$ cat config.mk
export PLATFORM = ihp-sg13g2
export DESIGN_NAME = kanagawa_loop_collector
export DESIGN_NICKNAME = d
export VERILOG_FILES = /design/src/rtl/kanagawa_loop_collector.sv
export SDC_FILE = /design/constraint.sdc
export NUM_CORES = 1
export LEC_CHECK = 0
export BUFFER_PORTS_ARGS = -buffer_cell sg13g2_buf_4
export CORE_MARGIN = 25
export CORE_UTILIZATION = 45
export CTS_CLUSTER_DIAMETER = 200
export DETAILED_ROUTE_END_ITERATION = 8
export PLACE_DENSITY = 0.79
export SLEW_MARGIN = 10
export SYNTH_ARGS = -nofsm -noshare
export SYNTH_HDL_FRONTEND = slang
export SYNTH_SLANG_ARGS = --single-unit
$ cat constraint.sdc
create_clock -name clk -period 2.7 [get_ports clk]
set_clock_uncertainty 0.1 [all_clocks]
set_input_delay 0.675 -clock clk [delete_from_list [all_inputs] [get_ports clk]]
set_output_delay 0.675 -clock clk [all_outputs]
set_load 0.01 [all_outputs]
$ cat src/rtl/kanagawa_loop_collector.sv
// Collapses the per-thread entries of one pipelined call into a single entry whose ACC field
// holds the sum over all threads. Optional thread-order checking: KANAGAWA_LOOP_COLLECTOR_SEQ_CHECK_EN.
module kanagawa_loop_collector #(
  parameter int unsigned TOTAL_WIDTH               = 16,
  parameter int unsigned COUNTER_WIDTH             = 4,
  parameter int unsigned HAS_LITERAL_MAX_THREAD_ID = 1,
  parameter int unsigned LITERAL_MAX_THREAD_ID     = 3,
  parameter int unsigned OFFSET                    = 0,
  parameter int unsigned MAX_OFFSET                = 4,
  parameter int unsigned ACC_OFFSET                = 8,
  parameter int unsigned ACC_WIDTH                 = 8
) (
  input  logic                   clk,
  input  logic                   rst,
  input  logic                   empty_in,
  input  logic [TOTAL_WIDTH-1:0] data_in,
  output logic                   rden_out,
  output logic [TOTAL_WIDTH-1:0] data_out,
  output logic                   empty_out,
  input  logic                   rden_in,
  output logic                   seq_error_out,
  output logic                   underflow_out
);

  logic                     out_valid_q, out_valid_d;
  logic [TOTAL_WIDTH-1:0]   out_data_q, out_data_d;
  logic [ACC_WIDTH-1:0]     acc_q, acc_d;
  logic [COUNTER_WIDTH-1:0] exp_id_q, exp_id_d;
  logic                     underflow_q, underflow_d;

  logic [COUNTER_WIDTH-1:0] tid;
  logic [COUNTER_WIDTH-1:0] max_id;
  logic [ACC_WIDTH-1:0]     acc_in;
  logic [ACC_WIDTH-1:0]     acc_sum;
  logic [TOTAL_WIDTH-1:0]   merged;
  logic                     is_final;
  logic                     can_load;
  logic                     consume;

  assign tid    = data_in[OFFSET +: COUNTER_WIDTH];
  assign acc_in = data_in[ACC_OFFSET +: ACC_WIDTH];

  generate
    if (HAS_LITERAL_MAX_THREAD_ID != 0) begin : g_lit_max
      assign max_id = COUNTER_WIDTH'(LITERAL_MAX_THREAD_ID);
    end else begin : g_dyn_max
      assign max_id = data_in[MAX_OFFSET +: COUNTER_WIDTH];
    end
  endgenerate

  assign is_final = (tid == max_id);
  assign acc_sum  = acc_q + acc_in;
  assign can_load = !out_valid_q || rden_in;
  // Only final entries wait on the output register; gating by rst keeps rden_out low in reset.
  assign consume  = rst && !empty_in && (!is_final || can_load);

  always_comb begin
    merged = data_in;
    merged[ACC_OFFSET +: ACC_WIDTH] = acc_sum;
  end

  always_comb begin
    out_valid_d = out_valid_q;
    out_data_d  = out_data_q;
    acc_d       = acc_q;
    exp_id_d    = exp_id_q;
    underflow_d = underflow_q || (rden_in && !out_valid_q);
    if (rden_in && out_valid_q) begin
      out_valid_d = 1'b0;
    end
    if (consume) begin
      if (is_final) begin
        out_data_d  = merged;
        out_valid_d = 1'b1;
        acc_d       = '0;
        exp_id_d    = '0;
      end else begin
        acc_d    = acc_sum;
        exp_id_d = exp_id_q + 1'b1;
      end
    end
  end

  always_ff @(posedge clk) begin
    if (!rst) begin
      out_valid_q <= 1'b0;
      out_data_q  <= '0;
      acc_q       <= '0;
      exp_id_q    <= '0;
      underflow_q <= 1'b0;
    end else begin
      out_valid_q <= out_valid_d;
      out_data_q  <= out_data_d;
      acc_q       <= acc_d;
      exp_id_q    <= exp_id_d;
      underflow_q <= underflow_d;
    end
  end

  assign rden_out      = consume;
  assign data_out      = out_data_q;
  assign empty_out     = !out_valid_q;
  assign underflow_out = underflow_q;

`ifdef KANAGAWA_LOOP_COLLECTOR_SEQ_CHECK_EN
  logic seq_err_q, seq_err_d;

  always_comb begin
    seq_err_d = seq_err_q || (consume && ((tid != exp_id_q) || (tid > max_id)));
  end

  always_ff @(posedge clk) begin
    if (!rst) begin
      seq_err_q <= 1'b0;
    end else begin
      seq_err_q <= seq_err_d;
    end
  end

  assign seq_error_out = seq_err_q;
`else
  assign seq_error_out = 1'b0;
`endif

endmodule

### Word-level counts from Yosys, hierarchy flattened

Cells that the tools add are included.

| cells by class | value |
|---|---|
| bitwise logic cells | 0 |
| shift-type cells | 0 |
| reduce and logical (&&, ||, !) cells | 11 |
| $mul | 0 |
| divide/modulo/power cells | 0 |
| equal/unequal tests | 1 |
| $add $sub $neg | 1 |
| mux-type cells | 4 |
| magnitude comparators | 0 |

Operator list:

| kind | count |
|---|---|
| 8-bit adder | 1 |
| 8-bit two-way mux | 1 |
| 4-bit by 2-bit == test with 1-bit output, second input constant | 1 |
| 1-bit logical AND | 4 |
| 1-bit logical NOT | 3 |
| 1-bit logical OR | 3 |
| 1-bit two-way mux | 3 |
| 2-bit AND reduction | 1 |

| storage, ports and cells | value |
|---|---|
| memory bits (read-only) | 0 |
| logic and storage cells | 21 |
| memories | 0 |
| bits in latches | 0 |
| output and inout bits | 20 |
| bits in writable memories | 0 |
| bits of input ports | 20 |
| register bits after elaboration | 26 |

### Longest topological paths before layout

| depth | value |
|---|---|
| depth in word-level cells | 5 |
| depth in mapped cells | 8 |
| mapped depth without buffers | 7 |

### Worst setup path after synthesis

No wires, ideal clock.

| path | value |
|---|---|
| path kind | input to output |
| start point | in data_in[1] |
| end point | out rden_out |
| arrival | 1.138 ns |
| path buffers | 0 |
| setup slack | 0.787 ns |
| cell stages on the path | 3 |
| required time | 1.925 ns |
| cell sequence | nand2_1 > nor3_1 > a21oi_1 |

| on the way | value |
|---|---|
| longest elaborated chain between the ends | 4 |

Ends and longest elaborated chain:

| element | RTL line | text |
|---|---|---|
| from (decl) | 16 | `input logic [TOTAL_WIDTH-1:0] data_in,` |
| 4-bit by 2-bit == test with 1-bit output | 51 | `assign is_final = (tid == max_id);` |
| 1-bit logical NOT | 55 | `assign consume = rst && !empty_in && (!is_final \|\| can_load);` |
| 1-bit logical OR | 55 |  |
| 1-bit logical AND | 55 |  |
| to (decl) | 17 | `output logic rden_out,` |

Every way passes these cells.

### Worst setup path in the final report

Same ends and word-level chain as after synthesis.

==> impl_metrics.csv <==
group,metric,value,unit
die,rows,20,
cells_and_area,antennaDiodeCount,0,
grt,grt-ovfl-total,0,
synth,yosysTopAreaCellShare,0.456,
routing,drt_wl_total,5.52,mm
cells_and_area,fin_nets,276,
routing,drcViolationCount,0,
placement,dpl_worst_slack,627,ps
grt,grt_max_degree,9,
grt,antenna_found_initial,0,
grt,grt_pass1_wl,8.65,mm
setup_path,end_kind,"primary output",
clock_tree,clock_latency,200,ps
synth,ys.warnings.count,1,
grt,grt_pass1_vias,1409,
pwr,combPwrFrac,0.121,
synth,synth_common_cells,"dfrbpq_1, nor2_1, a21oi_1",
routing,drt_iter0_markers,57,
hold_path,hold_class,"register to register",
routing,via_per_inst,5.34,
pwr,p_int,652,µW
routing,ant_nets,0,
routing,via_count,1366,
pwr,leakagePower,162,nW
placement,gp_congestion,0.502,
clock_tree,cts.repair.resized,0,
clock_tree,cts_root_buf,"buf_4",
setup_path,critical_path_class,"primary input to primary output",
die,start_util,0.473,
clock_tree,cts_setup_buffers,0,
placement,dp_hpwl,4.64,mm
placement,placed_area,3540,µm²
sta,clock.fmax,490,MHz
clock_tree,clockBufferDepth,2,
pwr,switching_share,0.185,
job,maxCapViolCount,0,
cells_and_area,fillers,330,
pwr,power.share.clock,0.198,
sta,rsz0062_at_grt,"no",
synth,synth_cells,185,
routing,wl_per_cell,21.6,µm
die,coreArea,5910,µm²
synth,synth_ff_type,"dfrbpq_1",
setup_path,crit_fanout,5,
synth,netlist_top_cells_area,"dfrbpq_1, nor2_1, a21oi_1",
cells_and_area,design_area,3620,µm²
placement,dp.cells,249,
clock_tree,clock_sinks,26,
routing,dr.pass1.iters,4,
pwr,ir_drop,0.00177,V
die,die_w,129,µm
die,nWellTaps,0,
pwr,p_switching,148,µW
sta,fin_crit,2040,ps
sta,final_hold_viol_count,0,
synth,yosysSeqAreaShare,0.456,
sta,final.setup.worst_slack,657,ps
die,pin_count,40,
die,dieArea,16600,µm²
clock_tree,clkTransAtPathRegs,50,ps
sta,setup_violations,0,
synth,synth_area,2800,µm²
clock_tree,cts_htree_levels,2,
grt,grt_usage,0.0469,
die,die_h,129,µm
setup_path,arrival,1270,ps
sta,fanout_violations,0,
clock_tree,cts_tree,"done",
sta,tightestPinTransition,277,ps
sta,fin_setup_tns,0,ps
placement,portBuffers,38,
sta,fin_crit_sh,0.757,
synth,synth_most_common_cell,"dfrbpq_1",
pwr,p_per_area,221,nW/µm²
sta,slew_headroom,0.890,
synth,ys_ff_latch,26,
sta,slew_violations,0,
clock_tree,ctsHoldBuffers,0,
synth,yosysTopAreaCell,"dfrbpq_1",
clock_tree,numCtsBuffers,5,
synth,netlist-cell-type-count,28,
cells_and_area,drive_above_1_share,0.188,
outcome,outcome,"complete, no violations",
cells_and_area,fin_cells,256,
sta,whs,187,ps
setup_path,start_kind,"primary input",
setup_path,required,1920,ps
cells_and_area,areaGrowthSynthToFinish,29.5,%
synth,syn_area_per_cell,15.1,µm²
pwr,pwr-share-seq,0.681,
==> stage by stage <==
stage,power (mW),utilization
5_1_grt,0.835,0.612
3_3_place_gp,0.647,0.598
3_5_place_dp,0.649,0.598
2_1_floorplan,0.611,-
6_report,0.800,0.612
4_1_cts,0.805,0.612
==> logic make-up (layout without fill, tap and decap cells) <==
family                 Yosys count  count (layout)  synth area share
AND/OR/NAND/NOR                 80              80             0.254
other                            2              27           0.00519
buffers and inverters           18              64            0.0396
multiplexers                     6               6            0.0396
flip-flops                      26              26             0.456
AO/OA/AOI/OAI                   41              41             0.144
XOR/XNOR                        12              12            0.0623
==> metal layers <==
metal / GRT usage / routed length [µm] / vias up
Metal5: 0 / 0 / -
Metal2: 0.116 / 2980 / 584
Metal3: 0.0760 / 2430 / 18
Metal4: 0 / 115 / 0
Metal1: - / - / 764
==> power by group through the flow <==
stage	logic [mW]	registers [mW]	clock network (mW)
after floorplan	0.0598	0.551	0
after global placement	0.0941	0.552	0
after detailed placement	0.0964	0.553	0
after CTS	0.0967	0.545	0.164
after global routing	0.109	0.546	0.181
final	0.0968	0.545	0.158
==> cells in the final DEF (no fill, tap or decap), drive strengths merged, types with 8 or more instances in the layout <==
cell,n
xnor2,8
and2,8
dfrbpq,26
nand2,12
tiehi,26
buf,51
inv,13
nor2,25
a21oi,17
o21ai,15
nand2b,8
==> critical path, cell delays in order <==
cell     delay, ps
buf_4           60
nand2_1         50
nor3_1         210
a21oi_1        160
buf_4          110
==> area by class of cell <==
class | count | area [µm²] | share of cell area
Sequential cell | 26 | 1270 | 0.352
Tie cell | 27 | 196 | 0.0541
Multi-Input combinational cell | 139 | 1400 | 0.386
Clock inverter | 2 | 10.9 | 0.00301
Timing Repair Buffer | 46 | 610 | 0.168
Clock buffer | 5 | 72.6 | 0.0201
Inverter | 11 | 59.9 | 0.0165
==> worst paths after layout <==
path | from | end | slack (ps) | cells past startpoint
setup / recovery | data_in[1] | rden_out | 660 | 5
hold / removal | data_out[2] | data_out[2] | 190 | 1
setup reg to reg | acc_q[1] | acc_q[7] | 1120 | 7
hold reg to reg | data_out[2] | data_out[2] | 190 | 1
==> registers in the layout (all words and copies together), names as in the netlist <==
name	flops
out_valid_q	1
underflow_out	1
acc_q	8
data_out	16
(Power assumes the default switching activity.)
